`config.mk`:
```
export PLATFORM = ihp-sg13g2
export DESIGN_NAME = seven_seg_capture
export DESIGN_NICKNAME = d
export VERILOG_FILES = /design/src/rtl/seven_seg_capture.sv
export SDC_FILE = /design/constraint.sdc
export NUM_CORES = 1
export LEC_CHECK = 0
export ABC_AREA = 1
export BUFFER_PORTS_ARGS = -buffer_cell sg13g2_buf_1
export CAP_MARGIN = 30
export CORE_MARGIN = 20
export CORE_UTILIZATION = 40
export DETAILED_ROUTE_END_ITERATION = 16
export SYNTH_ARGS = -nofsm -noshare
export SYNTH_HDL_FRONTEND = slang
export SYNTH_SLANG_ARGS = --single-unit
```
`constraint.sdc`:
```
create_clock -name clk -period 1.48 [get_ports clk]
set_input_delay 0.444 -clock clk [delete_from_list [all_inputs] [get_ports clk]]
set_output_delay 0.444 -clock clk [all_outputs]
set_load 0.02 [all_outputs]
```
`src/rtl/seven_seg_capture.sv`:
```
// Seven-segment bus receiver: rebuilds hex nibbles from a multiplexed,
// active-low display bus once each digit's pattern has settled.
module seven_seg_capture #(
    parameter int NUM_DIGITS    = 4,
    parameter int STABLE_CYCLES = 4
) (
    input  logic                    clk,
    input  logic                    rst,
    input  logic [6:0]              seg_n,
    input  logic [NUM_DIGITS-1:0]   an_n,
    input  logic                    err_clr,
    output logic [4*NUM_DIGITS-1:0] digits,
    output logic [NUM_DIGITS-1:0]   digit_valid,
    output logic [NUM_DIGITS-1:0]   err_flags,
    output logic                    upd,
    output logic [2:0]              upd_idx
);

    localparam logic [7:0] CNT_MAX = 8'(STABLE_CYCLES);
    localparam logic [7:0] CNT_HIT = 8'(STABLE_CYCLES - 1);

    logic [NUM_DIGITS-1:0] sel;
    logic                  sel_ok;
    logic [2:0]            sel_k;

    logic [2:0]            prev_k;
    logic [6:0]            prev_seg;
    logic                  prev_ok;

    logic [7:0]            cnt;
    logic [7:0]            cnt_nxt;
    logic                  same;
    logic                  cap;

    logic                  dec_ok;
    logic [3:0]            dec_nib;
    logic                  cap_hit;
    logic                  cap_bad;

    // Maps an active-low segment pattern to its hex value; flags unknown shapes.
    function automatic logic [4:0] seg_decode(input logic [6:0] s);
        logic [4:0] r;
        case (s)
            7'b1000000: r = {1'b1, 4'h0};
            7'b1111001: r = {1'b1, 4'h1};
            7'b0100100: r = {1'b1, 4'h2};
            7'b0110000: r = {1'b1, 4'h3};
            7'b0011001: r = {1'b1, 4'h4};
            7'b0010010: r = {1'b1, 4'h5};
            7'b0000010: r = {1'b1, 4'h6};
            7'b1111000: r = {1'b1, 4'h7};
            7'b0000000: r = {1'b1, 4'h8};
            7'b0011000: r = {1'b1, 4'h9};
            7'b0001000: r = {1'b1, 4'hA};
            7'b0000011: r = {1'b1, 4'hB};
            7'b1000110: r = {1'b1, 4'hC};
            7'b0100001: r = {1'b1, 4'hD};
            7'b0000110: r = {1'b1, 4'hE};
            7'b0001110: r = {1'b1, 4'hF};
            default:    r = {1'b0, 4'h0};
        endcase
        return r;
    endfunction

    // Qualify the anode bus: exactly one digit enabled, and find which one.
    always_comb begin
        sel    = ~an_n;
        sel_ok = (sel != '0) && ((sel & (sel - 1'b1)) == '0);
        sel_k  = 3'd0;
        for (int i = 0; i < NUM_DIGITS; i++) begin
            if (sel[i]) begin
                sel_k = 3'(i);
            end
        end
    end

    // Decode the live pattern; only consulted on a capture.
    always_comb begin
        {dec_ok, dec_nib} = seg_decode(seg_n);
    end

    // Stability tracking: same digit, same pattern, and both samples qualified.
    always_comb begin
        same    = sel_ok && prev_ok && (sel_k == prev_k) && (seg_n == prev_seg);
        cap     = same && (cnt == CNT_HIT);
        cap_hit = cap && dec_ok;
        cap_bad = cap && !dec_ok;
        if (!sel_ok) begin
            cnt_nxt = 8'd0;
        end else if (same) begin
            cnt_nxt = (cnt == CNT_MAX) ? CNT_MAX : cnt + 8'd1;
        end else begin
            cnt_nxt = 8'd1;
        end
    end

    // Previous-sample registers and the saturating run counter.
    always_ff @(posedge clk or posedge rst) begin
        if (rst) begin
            prev_k   <= 3'd0;
            prev_seg <= 7'd0;
            prev_ok  <= 1'b0;
            cnt      <= 8'd0;
        end else begin
            prev_k   <= sel_k;
            prev_seg <= seg_n;
            prev_ok  <= sel_ok;
            cnt      <= cnt_nxt;
        end
    end

    // Write the captured nibble into the selected digit slot.
    always_ff @(posedge clk or posedge rst) begin
        if (rst) begin
            digits      <= '0;
            digit_valid <= '0;
        end else begin
            for (int i = 0; i < NUM_DIGITS; i++) begin
                if (cap_hit && sel[i]) begin
                    digits[4*i +: 4] <= dec_nib;
                    digit_valid[i]   <= 1'b1;
                end
            end
        end
    end

    // Update strobe and index; the index holds between captures.
    always_ff @(posedge clk or posedge rst) begin
        if (rst) begin
            upd     <= 1'b0;
            upd_idx <= 3'd0;
        end else begin
            upd <= cap_hit;
            if (cap_hit) begin
                upd_idx <= sel_k;
            end
        end
    end

    // Sticky error flags; a new error on the clearing edge still lands.
    always_ff @(posedge clk or posedge rst) begin
        if (rst) begin
            err_flags <= '0;
        end else begin
            err_flags <= (err_clr ? '0 : err_flags) | (cap_bad ? sel : '0);
        end
    end

endmodule

```
# After elaboration in Yosys (flattened, before gate mapping)

Index checks and enable logic that the tools add are counted.

Flip-flop bits (word level): 47
Bits of input ports: 14
Output and inout port bits: 28
Logic and storage cells: 63

$add $sub $neg: 2
Eq/ne operators: 19
Multiplexer cells: 9
Bitwise operators: 3
Reductions and logical operators: 15

Operator list:

| operator            | number |
|---|---|
| $pmux 5 s16         | 1 |
| $eq 7x7->1 const B  | 4 |
| $mux 8              | 3 |
| $eq 7x5->1 const B  | 3 |
| $eq 7x6->1 const B  | 3 |
| $eq 7x2->1 const B  | 2 |
| $eq 7x4->1 const B  | 2 |
| $logic_and 1x1->1   | 11 |
| $add 8x1->8 const B | 1 |
| $eq 8x2->1 const B  | 1 |
| $eq 8x3->1 const B  | 1 |
| $mux 4              | 2 |
| $eq 7x3->1 const B  | 1 |
| $eq 7x7->1          | 1 |
| $logic_not 7->1     | 1 |
| $mux 3              | 2 |
| $and 4x4->4         | 1 |
| $logic_not 4->1     | 1 |
| $not 4->4           | 1 |
| $or 4x4->4          | 1 |
| $reduce_bool 4->1   | 1 |
| $sub 4x1->4 const B | 1 |
| $eq 3x3->1          | 1 |
| $logic_not 1->1     | 1 |
| $mux 1              | 1 |

# Longest topological paths before layout

Gate-level depths: netlist of the first run.

Depth after elaboration: 12
Mapped depth: 12
Gate-level depth less buffers: 11

# Worst setup path before layout of the first run

OpenSTA, ideal clock, no wires.

Path kind: input-to-reg
From: in seg_n[1]
To: reg digits[12]
Library setup time: 0.120 ns
Data arrival time: 1.257 ns
Path slack: 0.103 ns
Stages on the path: 11
Path buffers: 1
Cells stage by stage: inv_1 > nor2_1 > nor2_1 > nand2_1 > nor2_1 > nand3_1 > nor3_2 > buf_8 > nand3_1 > nand2_1 > nand2_1

Cells in the longest elaborated chain, start to end: 5

Ends and longest elaborated chain:

| item                                                                | line | RTL |
|---|---|---|
| start: declaration                                                  | 9    | `input logic [6:0] seg_n,` |
| parallel branches: the longest is 5 deep, another holds $pmux 5 s16 | -    |  |
| end signal: indexed assignment                                      | 120  | `digits[4*i +: 4] <= dec_nib;` |
| end: declaration                                                    | 12   | `output logic [4*NUM_DIGITS-1:0] digits,` |

Several ways; the timed one is not identified.
A chain may end at the register's enable or synchronous reset.

# Final worst setup path of the first run

From: in seg_n[3]
To: reg digits[9]

The elaborated chain is that of the path after synthesis.

==> flow_summary.rst, run 1 <==
.. list-table::
   :header-rows: 1

   * - Metric
     - Value
   * - Post-route worst hold slack
     - 283 ps
   * - Max Clock Freq
     - 0.718 GHz
   * - Maximum number of pins on one net before global-route repair
     - 9
   * - Via count of the first global-routing pass
     - 2,224
   * - Number of max-cap violations
     - 0
   * - Area contributors post-synth
     - sg13g2_dfrbpq_1, sg13g2_nand2_1, sg13g2_nor2_1, sg13g2_nand4_1, sg13g2_nand3_1
   * - Number of sinks driven by the clock tree
     - 45
   * - Cells after Synth
     - 295
   * - Port Buf Inserts
     - 40
   * - Actual slew at the worst max-slew pin
     - 295 ps
   * - Level count of the clock H-tree
     - 3
   * - Remaining max-slew budget at the tightest pin
     - 88.3%
   * - Fraction of layout cells with a size suffix above 1
     - 12.3%
   * - Clock transition at path regs
     - 40 ps
   * - Final critical path time including I/O delays and setup
     - 1390 ps
   * - Max-fanout violation count
     - 0
   * - Number of library cell types mapped by synthesis
     - 26
   * - Commonest cells in the netlist
     - sg13g2_nand2_1, sg13g2_nor2_1, sg13g2_dfrbpq_1
   * - Global-route wire length before repair
     - 13.1 mm
   * - Post-placement worst setup slack
     - -187 ps
   * - WL Metal3
     - 3.43 mm
   * - Layout-stage area growth over the synthesis result
     - 24.5%
   * - Total core area
     - 10,100 sq um
   * - Metal4 WL
     - 205 um
   * - Proportion of synthesized chip area in sequential cells
     - 51.3%
   * - Category of the most critical setup path
     - primary input to flip-flop
   * - Routability congestion estimate
     - 0.487
   * - Count of final max-slew check failures
     - 0
   * - Antenna-violating nets left
     - 0
   * - Total wirelength of the detailed-routed design
     - 8.24 mm
   * - TritonCTS clock tree
     - built
   * - Max IR drop VDD
     - 5100 uV
   * - Run status
     - completed
   * - CP endpoint kind
     - flip-flop
   * - Startpoint type of the worst setup path
     - primary input
   * - Buffer levels on the longest clock path
     - 2
   * - Worst hold path class
     - flip-flop to flip-flop
   * - Total power divided by cell area
     - 434 nW/um^2
   * - Antenna violations before repair
     - 0
   * - Half-perimeter wire length after placement
     - 6.78 mm
   * - Cell depth of the worst min-delay path
     - 1
   * - Yosys warning total
     - 1
   * - Count of endpoints failing hold in the final timing report
     - 0
   * - Top-area cell type share of the netlist area
     - 51.3%
   * - Boundary pin count
     - 42
   * - Height of the chip
     - 144 um
   * - Sum Neg Setup Slack
     - 0 ps
   * - Via count
     - 2,185
   * - Number of design rule violations left after detail routing
     - 0
   * - Total power consumption of the routed design
     - 2.32 mW
   * - Max FO, Critical Path
     - 8
   * - Main synth FF type
     - sg13g2_dfrbpq_1
   * - Standard-cell row count
     - 26
   * - Per-cell via count in the routed design
     - 5.27
   * - Number of optimization iterations in the first detailed-route pass
     - 4
   * - Syn Nets
     - 309
   * - Static leakage
     - 320 nW
   * - Area of the mapped netlist
     - 4290 sq um
   * - GR Util All Layers
     - 5.76%
   * - Drt initial violations
     - 80
   * - Arr. time, crit path
     - 1500 ps
   * - Ant. Diodes
     - 0
   * - Total Nets Final
     - 428
   * - Area after DPL
     - 5140 sq um
   * - Overall die area
     - 20,600 sq um
   * - Hold Buf Count CTS
     - 0
   * - Synth Register Bits
     - 45
   * - Number of buffers created by CTS
     - 9
   * - Num tapcells
     - 0
   * - WL Metal2
     - 4.60 mm
   * - Worst reg-to-reg path cell count
     - 8
   * - Worst clock skew
     - 8.46 ps
   * - Starting Density
     - 42.3%
   * - Drt wl/cell
     - 19.8 um
   * - Share of the cycle needed by the critical path after routing
     - 94.1%
   * - Synthesized area per cell
     - 14.6 sq um
   * - Cell area after layout
     - 5350 sq um
   * - Root Buffer
     - sg13g2_buf_4
   * - Post-synth top area cell
     - sg13g2_dfrbpq_1
   * - Top-count cell post-synth
     - sg13g2_nand2_1
   * - GRT overflow
     - 0
   * - Count of final setup violators
     - 0
   * - Worst skew pair latency
     - 230 ps
   * - Setup WS post-layout
     - 87.1 ps
   * - Required time reported for the critical path endpoint
     - 1590 ps
   * - Die boundary width
     - 144 um
-- registers in the layout, summed over array words and instances (netlist names) --
name and flops:
prev_ok 1, digits 16, prev_seg 7, upd_idx 2
digit_valid 4, cnt 8, prev_k 2, upd 1
err_flags 4
-- final cells by class --
type | count | area (sq um)
Fill cell | 615 | 4800
Sequential cell | 45 | 2200
Multi-Input combinational cell | 212 | 1810
Timing Repair Buffer | 114 | 989
Inverter | 31 | 187
Clock buffer | 9 | 131
Clock inverter | 3 | 16.3
Tie cell | 1 | 7.26
-- path summary, 6_finish.rpt --
path / end / start / slack, ps
hold reg to reg: digit_valid[2] / digit_valid[2] / 280
hold / removal: digit_valid[2] / digit_valid[2] / 280
setup / recovery: digits[9] / seg_n[3] / 90
max in group asynchronous: digits[0] / rst / 590
min in group asynchronous: prev_seg[4] / rst / 600
setup reg to reg: digits[9] / cnt[5] / 220
-- placed cells by master, fill, tap and decap left out, types with 5 or more instances in the layout --
cell	n
sg13g2_a21oi_1	5
sg13g2_buf_1	91
sg13g2_buf_2	11
sg13g2_buf_4	15
sg13g2_buf_8	6
sg13g2_dfrbpq_1	45
sg13g2_inv_1	28
sg13g2_nand2_1	69
sg13g2_nand2_2	7
sg13g2_nand2b_1	5
sg13g2_nand3_1	17
sg13g2_nand4_1	17
sg13g2_nor2_1	49
sg13g2_nor3_1	15
sg13g2_o21ai_1	9
sg13g2_xnor2_1	5
-- where the power goes --
group          total, mW  internal (mW)  switching, mW
Combinational      0.171         0.0664          0.104
Sequential          1.65           1.65        0.00665
Clock              0.493          0.229          0.263
-- metal layers --
layer	vias up	share of wire (%)	global-route usage [%]
Metal1	1227	-	-
Metal2	920	56	15.4
Metal3	38	42	8.50
Metal4	0	2.5	0
Metal5	-	0	0
-- kinds of logic after synthesis --
family                    share of synthesized area [%]
AOI/OAI and AO/OA                                  3.89
DFF                                                51.3
xor gates and xnor gates                           1.69
buffers and inverters                              6.72
and+or+nand+nor                                    36.2
other                                             0.169
-- worst max-delay path: stages --
cell	delay [ps]
sg13g2_buf_2	80
sg13g2_inv_2	40
sg13g2_buf_2	70
sg13g2_nor2_1	30
sg13g2_nor2_1	60
sg13g2_nand2_1	60
sg13g2_nor2_2	60
sg13g2_nand3_1	110
sg13g2_nor3_2	130
sg13g2_buf_8	110
sg13g2_buf_2	110
sg13g2_nand4_1	130
sg13g2_nand2_1	60
-- per-stage QoR --
| stage | std cells | util, % |
|---|---|---|
| 2_1_floorplan | 295 | - |
| 4_1_cts | 414 | 52.1 |
| 6_report | 415 | 52.7 |
| 3_5_place_dp | 402 | 50.6 |
| 3_3_place_gp | 402 | 50.6 |
| 5_1_grt | 415 | 52.7 |
-- what timing repair did --
action                                  in CTS  in global routing
gates resized for setup                      0                 15
hold endpoints to repair                     0                  0
endpoints found under the setup margin       0                 22
setup buffers                                0                  1
Note: power is estimated with default switching activity, not from simulation.
==> inputs of run 2 (changes only) <==
- BUFFER_PORTS_ARGS: -buffer_cell sg13g2_buf_1 -> unset
- DONT_BUFFER_PORTS: unset -> 1
==> run 2 against run 1 <==
Against the previous run:
- first-iteration DRC count shrank 18%
- register-to-register slack lost 70 ps
- worst setup slack improved by 59 ps
- die area unchanged
- via count fell by 10%
- critical path depth decreased by 6
- design area shrank 13%
- clock power about the same
- power fell by 1.9%
- combinational power decreased by 26%
==> flow_summary.rst, run 2 (synthesis gave the netlist of run 1 again) <==
.. list-table::
   :header-rows: 1

   * - Metric
     - Value
   * - Count of endpoints failing hold in the final timing report
     - 0 (unchanged)
   * - Number of buffers created by CTS
     - 9 (unchanged)
   * - Run status
     - completed
   * - TritonCTS clock tree
     - built
   * - Level count of the clock H-tree
     - 3 (unchanged)
   * - Category of the most critical setup path
     - flip-flop to flip-flop
   * - Max Clock Freq
     - 0.750 GHz (+4.4%)
   * - Startpoint type of the worst setup path
     - flip-flop
   * - Standard-cell row count
     - 26 (unchanged)
   * - Fraction of layout cells with a size suffix above 1
     - 9.79% (-2.5 points)
   * - Actual slew at the worst max-slew pin
     - 238 ps (-56.3 ps)
   * - Maximum number of pins on one net before global-route repair
     - 10 (+1)
   * - FF-to-FF Start
     - cnt[5]
   * - Clock transition at path regs
     - 50 ps (about the same)
   * - Starting Density
     - 42.3% (unchanged)
   * - Hold Buf Count CTS
     - 0 (unchanged)
   * - Buffer levels on the longest clock path
     - 2 (unchanged)
   * - Total wirelength of the detailed-routed design
     - 7.82 mm (-5.1%)
   * - Count of buffers added by post-CTS timing repair for setup
     - 0 (unchanged)
   * - Height of the chip
     - 144 um (unchanged)
   * - Final critical path time including I/O delays and setup
     - 1330 ps (-58.7 ps)
   * - Num tapcells
     - 0 (unchanged)
   * - Max incr delay on CP
     - 210 ps (+80 ps)
   * - Reg with most FFs
     - digits
   * - Half-perimeter wire length after placement
     - 6.28 mm (-7.3%)
   * - Max FO, Critical Path
     - 7 (-1)
   * - Max IR drop VDD
     - 3810 uV (-25%)
   * - Antenna violations before repair
     - 0 (unchanged)
   * - Count of final setup violators
     - 0 (unchanged)
   * - Number of sinks driven by the clock tree
     - 45 (unchanged)
   * - Ordered list of cells on the worst path
     - nor3_1, nand3b_1, nand2b_1, nor3_2, buf_2, nand2_1, o21ai_1
   * - Worst reg-to-reg path cell count
     - 7 (-1)
   * - Ant. Diodes
     - 0 (unchanged)
   * - Total core area
     - 10,100 sq um (unchanged)
   * - Cell depth of the worst min-delay path
     - 0 (-1)
   * - Number of optimization iterations in the first detailed-route pass
     - 4 (unchanged)
   * - Via count
     - 1,962 (-10%)
   * - Largest registers
     - digits (16), cnt (8), prev_seg (7)
   * - Die boundary width
     - 144 um (unchanged)
   * - Sum Neg Setup Slack
     - 0 ps (unchanged)
   * - Worst clock skew
     - 7.02 ps (-1.44 ps)
   * - Number of max-cap violations
     - 0 (unchanged)
   * - Required time reported for the critical path endpoint
     - 1570 ps (-20 ps)
   * - Via count of the first global-routing pass
     - 1,978 (-11%)
   * - Drt wl/cell
     - 23.2 um (+17%)
   * - Total power divided by cell area
     - 487 nW/um^2 (+12%)
   * - Routability congestion estimate
     - 0.484 (-0.66%)
   * - Root Buffer
     - sg13g2_buf_4
   * - Count of final max-slew check failures
     - 0 (unchanged)
   * - GRT overflow
     - 0 (unchanged)
   * - Layout-stage area growth over the synthesis result
     - 8.66%
   * - Total Nets Final
     - 350 (-18%)
   * - Global-route wire length before repair
     - 12.4 mm (-5.8%)
   * - Post-cts resize count
     - 0 (unchanged)
   * - Startpoint of the worst hold path
     - seg_n[2]
   * - Total power consumption of the routed design
     - 2.27 mW (-1.9%)
   * - Arr. time, crit path
     - 1430 ps (-70 ps)
   * - Remaining max-slew budget at the tightest pin
     - 90.5% (+2.2 points)
   * - Share of the cycle needed by the critical path after routing
     - 90.2% (-4.0 points)
   * - Max-fanout violation count
     - 0 (unchanged)
   * - Number of flip-flops in the largest register
     - 16 (unchanged)
   * - Most frequent cells in the layout
     - sg13g2_nand2_1, sg13g2_nor2_1, sg13g2_dfrbpq_1
   * - Crit path max-delay cell type
     - sg13g2_nor3_2
   * - Per-cell via count in the routed design
     - 5.82 (+11%)
   * - Number of fill cells
     - 618 (+0.49%)
   * - R2r endpoint
     - err_flags[3]
   * - Overall die area
     - 20,600 sq um (unchanged)
   * - CP endpoint kind
     - flip-flop
   * - Most common cell after layout, fill and taps aside
     - sg13g2_nand2_1
   * - Number of design rule violations left after detail routing
     - 0 (unchanged)
   * - Port Buf Inserts
     - 0 (-100%)
   * - Area occupied by multi-input gates
     - 1790 sq um (-1.0%)
   * - Terminating pin of the worst hold path
     - prev_seg[2]
   * - Instance count after placement with tap cells included
     - 325 (-19%)
   * - FF+latch area
     - 2200 sq um (unchanged)
   * - Drt initial violations
     - 66 (-18%)
   * - Static leakage
     - 361 nW (+13%)
   * - Worst skew pair latency
     - 230 ps (about the same)
   * - Antenna-violating nets left
     - 0 (unchanged)
   * - Boundary pin count
     - 42 (unchanged)
   * - Post-layout util
     - 46.0% (-6.7 points)
   * - RSZ-0062 raised after global routing
     - no
   * - Post-route worst hold slack
     - 239 ps (-44.0 ps)
   * - Non-filler cells, final
     - 337 (-19%)
   * - Worst hold path class
     - primary input to flip-flop
   * - Reg2Reg Setup Slack
     - 150 ps (-70 ps)
   * - GR Util All Layers
     - 5.44% (-0.32 points)
-- run 2: cell types whose count changed in the layout (fill, tap and decap cells not counted) --
cell	before	now
sg13g2_nand2_1	69	72
sg13g2_nor2_1	49	51
sg13g2_buf_4	15	13
sg13g2_inv_1	28	30
sg13g2_buf_1	91	24
sg13g2_buf_8	6	2
sg13g2_buf_2	11	6
sg13g2_nand2_2	7	4
sg13g2_inv_4	2	1
sg13g2_inv_2	4	3
sg13g2_nor2_2	4	2
-- run 2: metal layers --
layer   track usage [%]  wire, um  vias to the layer above  part of all wire [%]
Metal2             13.3      4270                      873                    55
Metal5                0         0                        -                     0
Metal3             8.92      3470                       16                    44
Metal4                0        78                        0                   1.0
Metal1                -         -                     1073                     -
-- run 2: final cells by class --
cell class	instances	area share, %
tie	1	0.156
timing repair buffer	36	7.15
clock buffer	9	2.80
inverter	31	3.85
clock inverter	3	0.350
multi-input combinational	212	38.5
sequential	45	47.2
-- run 2: stage by stage --
step           cell area [sq um]  setup WS (ps)
4_1_cts                     4670            116
2_1_floorplan               4290           42.6
5_1_grt                     4670           10.2
6_report                    4670            146
3_5_place_dp                4520          -55.8
3_3_place_gp                4520          0.582
-- run 2: how the worst max path moves through the flow --
stage,from,to,slack [ps],cells after the start
2_1_floorplan,rst,cnt[0],40,1
3_3_place_gp,seg_n[1],digits[2],0.6,10
3_5_place_dp,seg_n[4],err_flags[3],-60,8
4_1_cts,cnt[5],err_flags[3],120,7
5_1_grt,cnt[5],err_flags[3],10,7
6_report,cnt[5],err_flags[3],150,7
-- run 2: worst max-delay path: cells and delay by family (launching register included) --
kind                   cells  cell delay, ps
flip-flops                 1             200
buffers and inverters      1             150
AO/OA/AOI/OAI              1             110
AND/OR/NAND/NOR            5             730
-- run 2: where the power goes --
group / internal, mW / switching (mW)
Sequential: 1.65 / 0.00660
Clock: 0.229 / 0.262
Combinational: 0.0467 / 0.0805
==> inputs of run 3 (changes only) <==
- ABC_AREA: 1 -> 0
==> run 3 against run 2 <==
Against the previous run:
- core utilization fell by 1.9 points
- critical endpoint is now digits[6]
- via count fell by 21%
- flip-flop and latch count did not move
- largest power group unchanged
- sequential share of layout area rose by 2.5 points
- cell count fell by 26%
- first-iteration DRC count rose by 58%
- worst setup slack got worse by 24 ps
- synthesized cell count fell by 26%
- area after synthesis fell by 1.5%
- design area fell by 5.0%
- sequential power barely moved
- critical path type unchanged
==> flow_summary.rst, run 3 <==
.. list-table::
   :header-rows: 1

   * - Metric
     - Value
   * - Cell area after layout
     - 4430 sq um (-5.0%)
   * - Top-count cell post-synth
     - sg13g2_dfrbpq_1
   * - Crit path max-delay cell type
     - sg13g2_dfrbpq_1
   * - Post-cts resize count
     - 0 (unchanged)
   * - Boundary pin count
     - 42 (unchanged)
   * - Max IR drop VDD
     - 4570 uV (+20%)
   * - Max FO, Critical Path
     - 5 (-2)
   * - Total core area
     - 10,000 sq um (-0.93%)
   * - Instance count after placement with tap cells included
     - 236 (-27%)
   * - Max Clock Freq
     - 0.736 GHz (-1.7%)
   * - Total Nets Final
     - 261 (-25%)
   * - Number of library cell types mapped by synthesis
     - 33 (+27%)
   * - Layout-stage area growth over the synthesis result
     - 4.85%
   * - Total power divided by cell area
     - 509 nW/um^2 (+4.4%)
   * - Count of final max-slew check failures
     - 0 (unchanged)
   * - Via count
     - 1,553 (-21%)
   * - Ant. Diodes
     - 0 (unchanged)
   * - Starting Density
     - 42.1% (-0.25 points)
   * - Number of optimization iterations in the first detailed-route pass
     - 4 (unchanged)
   * - Hold Buf Count CTS
     - 0 (unchanged)
   * - Num tapcells
     - 0 (unchanged)
   * - FF-to-FF Start
     - cnt[4]
   * - TritonCTS clock tree
     - built
   * - Worst skew pair latency
     - 230 ps (about the same)
   * - Clock transition at path regs
     - 50 ps (about the same)
   * - Number of max-cap violations
     - 0 (unchanged)
   * - Setup WS post-layout
     - 122 ps (-23.7 ps)
   * - Yosys warning total
     - 1 (unchanged)
   * - Routability congestion estimate
     - 0.505 (+4.4%)
   * - Number of buffers created by CTS
     - 9 (unchanged)
   * - Per-cell via count in the routed design
     - 6.26 (+7.6%)
   * - Startpoint of the worst hold path
     - seg_n[5]
   * - CP endpoint kind
     - flip-flop
   * - Reg2Reg Setup Slack
     - 120 ps (-20 ps)
   * - Area fraction in and, or, nand and nor cells after synthesis
     - 20.7% (-15 points)
   * - Worst setup startpoint
     - cnt[4]
   * - Sum of buffers and inverters on the critical path
     - 2 (+1)
   * - Root Buffer
     - sg13g2_buf_4
   * - Count of final setup violators
     - 0 (unchanged)
   * - Number of flip-flops in the largest register
     - 16 (unchanged)
   * - Via count of the first global-routing pass
     - 1,601 (-19%)
   * - Most frequent cells in the layout
     - sg13g2_dfrbpq_1, sg13g2_buf_1, sg13g2_mux2_1
   * - Standard-cell row count
     - 26 (unchanged)
   * - Die boundary width
     - 143 um (-0.55%)
   * - Post-synthesis share of cell area spent on xor and xnor gates
     - 5.15% (+3.5 points)
   * - Level count of the clock H-tree
     - 3 (unchanged)
   * - Drt initial violations
     - 104 (+58%)
   * - Number of sinks driven by the clock tree
     - 45 (unchanged)
   * - Height of the chip
     - 143 um (-0.55%)
   * - Actual slew at the worst max-slew pin
     - 224 ps (-14.7 ps)
   * - WL Metal3
     - 3.40 mm (-2.1%)
   * - Antenna-violating nets left
     - 0 (unchanged)
   * - Max incr delay on CP
     - 220 ps (about the same)
   * - FF+latch area
     - 2200 sq um (unchanged)
   * - Ordered list of cells on the worst path
     - nor4_1, nand2_1, nor2_1, nand3b_1, buf_4, nor3_2, buf_8, mux2_1
   * - GR Util All Layers
     - 5.05% (-0.39 points)
   * - Compound-cell area share of the yosys netlist
     - 6.09% (+2.2 points)
   * - Global-route wire length before repair
     - 10.9 mm (-12%)
   * - Worst hold path class
     - primary input to flip-flop
   * - Run status
     - completed
   * - Largest family of logic cells by synthesized area
     - simple AND/OR/NAND/NOR gates
   * - Main synth FF type
     - sg13g2_dfrbpq_1
   * - Synthesized area per cell
     - 19.4 sq um (+33%)
   * - Count of endpoints failing hold in the final timing report
     - 0 (unchanged)
   * - Max-fanout violation count
     - 0 (unchanged)
   * - Maximum number of pins on one net before global-route repair
     - 19 (+9)
   * - WL Metal2
     - 3.80 mm (-11%)
   * - Buffer levels on the longest clock path
     - 2 (unchanged)
   * - Arr. time, crit path
     - 1480 ps (+50 ps)
   * - Synth Register Bits
     - 45 (unchanged)
   * - Port Buf Inserts
     - 0 (unchanged)
   * - Static leakage
     - 372 nW (+3.0%)
   * - Startpoint type of the worst setup path
     - flip-flop
   * - Commonest cells in the netlist
     - sg13g2_dfrbpq_1, sg13g2_mux2_1, sg13g2_nor2_1, sg13g2_o21ai_1, sg13g2_nand2b_1
   * - Area of the mapped netlist
     - 4230 sq um (-1.5%)
   * - Largest registers
     - digits (16), cnt (8), prev_seg (7)
   * - GRT overflow
     - 0 (unchanged)
   * - Required time reported for the critical path endpoint
     - 1600 ps (+30 ps)
   * - Area occupied by multi-input gates
     - 1700 sq um (-5.5%)
   * - Total wirelength of the detailed-routed design
     - 7.21 mm (-7.7%)
   * - Portion of netlist area occupied by mux cells
     - 8.15% (+8.2 points)
   * - Post-placement worst setup slack
     - -92.3 ps (-36.5 ps)
   * - Overall die area
     - 20,400 sq um (-1.1%)
   * - Share of the cycle needed by the critical path after routing
     - 91.8% (+1.6 points)
   * - Metal4 WL
     - 21 um (-73%)
   * - Number of design rule violations left after detail routing
     - 0 (unchanged)
   * - Remaining max-slew budget at the tightest pin
     - 91.1% (+0.58 points)
   * - Final critical path time including I/O delays and setup
     - 1360 ps (+23.7 ps)
   * - Area after DPL
     - 4290 sq um (-5.1%)
   * - Largest delay share family, worst path
     - simple AND/OR/NAND/NOR gates
   * - RSZ-0062 raised after global routing
     - no
   * - Number of fill cells
     - 595 (-3.7%)
   * - Fraction of layout cells with a size suffix above 1
     - 11.3% (+1.5 points)
   * - Proportion of synthesized chip area in sequential cells
     - 52.1% (+0.79 points)
   * - Syn Nets
     - 232 (-25%)
   * - Post-synth top area cell
     - sg13g2_dfrbpq_1
   * - Most common cell after layout, fill and taps aside
     - sg13g2_dfrbpq_1
   * - Category of the most critical setup path
     - flip-flop to flip-flop
   * - Non-filler cells, final
     - 248 (-26%)
   * - Count of buffers added by post-CTS timing repair for setup
     - 0 (unchanged)
   * - Cells after Synth
     - 218 (-26%)
   * - Antenna violations before repair
     - 0 (unchanged)
   * - Worst clock skew
     - 5.93 ps (-1.09 ps)
   * - Half-perimeter wire length after placement
     - 5.48 mm (-13%)
   * - Area contributors post-synth
     - sg13g2_dfrbpq_1, sg13g2_mux2_1, sg13g2_buf_8, sg13g2_xnor2_1, sg13g2_o21ai_1
   * - Drt wl/cell
     - 29.1 um (+25%)
   * - Top-area cell type share of the netlist area
     - 52.1% (+0.79 points)
   * - Reg with most FFs
     - digits
## run 3: cell types whose count changed after synthesis, moves of 7 or more
cell,previous run,this run
sg13g2_nor3_1,15,6
sg13g2_nor2_1,51,15
sg13g2_inv_1,27,10
sg13g2_nand3_1,17,8
sg13g2_or2_1,0,7
sg13g2_nand2_1,72,9
sg13g2_mux2_1,0,19
sg13g2_nand4_1,17,3
## run 3: worst paths after layout
kind / depth (start not counted) / end
setup / recovery: 8 / digits[6]
min in group asynchronous: 1 / cnt[4]
hold reg to reg: 2 / cnt[2]
setup reg to reg: 8 / digits[6]
hold / removal: 0 / prev_seg[5]
max in group asynchronous: 2 / cnt[0]
## run 3: cells by family after synthesis
group,count (synthesis)
buf+inv,23
xor+xnor,15
compound gates,26
flops,45
other cells,1
simple gates,89
mux,19
## run 3: layout make-up
cell class | instances | share of cell area (%)
sequential | 45 | 49.7
multi-input combinational | 149 | 38.3
timing repair buffer | 31 | 7.32
clock buffer | 9 | 2.95
inverter | 10 | 1.23
clock inverter | 3 | 0.368
tie | 1 | 0.164
## run 3: worst reg2reg max path, stage delays in order (launching register included)
cell and delay (ps):
sg13g2_dfrbpq_1 220, sg13g2_nor4_1 220, sg13g2_nand2_1 120, sg13g2_nor2_1 110
sg13g2_nand3b_1 100, sg13g2_buf_4 100, sg13g2_nor3_2 100, sg13g2_buf_8 110
sg13g2_mux2_1 150
## run 3: through the flow
stage	hold slack, ps	power (mW)	util [%]	TNS (ps)
3_3_place_gp	298	1.77	42.7	-806
3_5_place_dp	304	1.77	42.7	-1620
6_report	232	2.26	44.1	0
4_1_cts	224	2.28	44.1	0
2_1_floorplan	287	1.78	-	-284
5_1_grt	202	2.32	44.1	0
## run 3: power by group
part           switching (mW)  internal (mW)
Sequential            0.00598           1.65
Clock                   0.277          0.230
Combinational          0.0515         0.0454
## run 3: layer usage
layer,global-route usage (%),part of all wire [%],vias to the layer above
Metal2,12.2,53,714
Metal1,-,-,831
Metal5,0,0,-
Metal3,8.45,47,8
Metal4,0,0.29,0
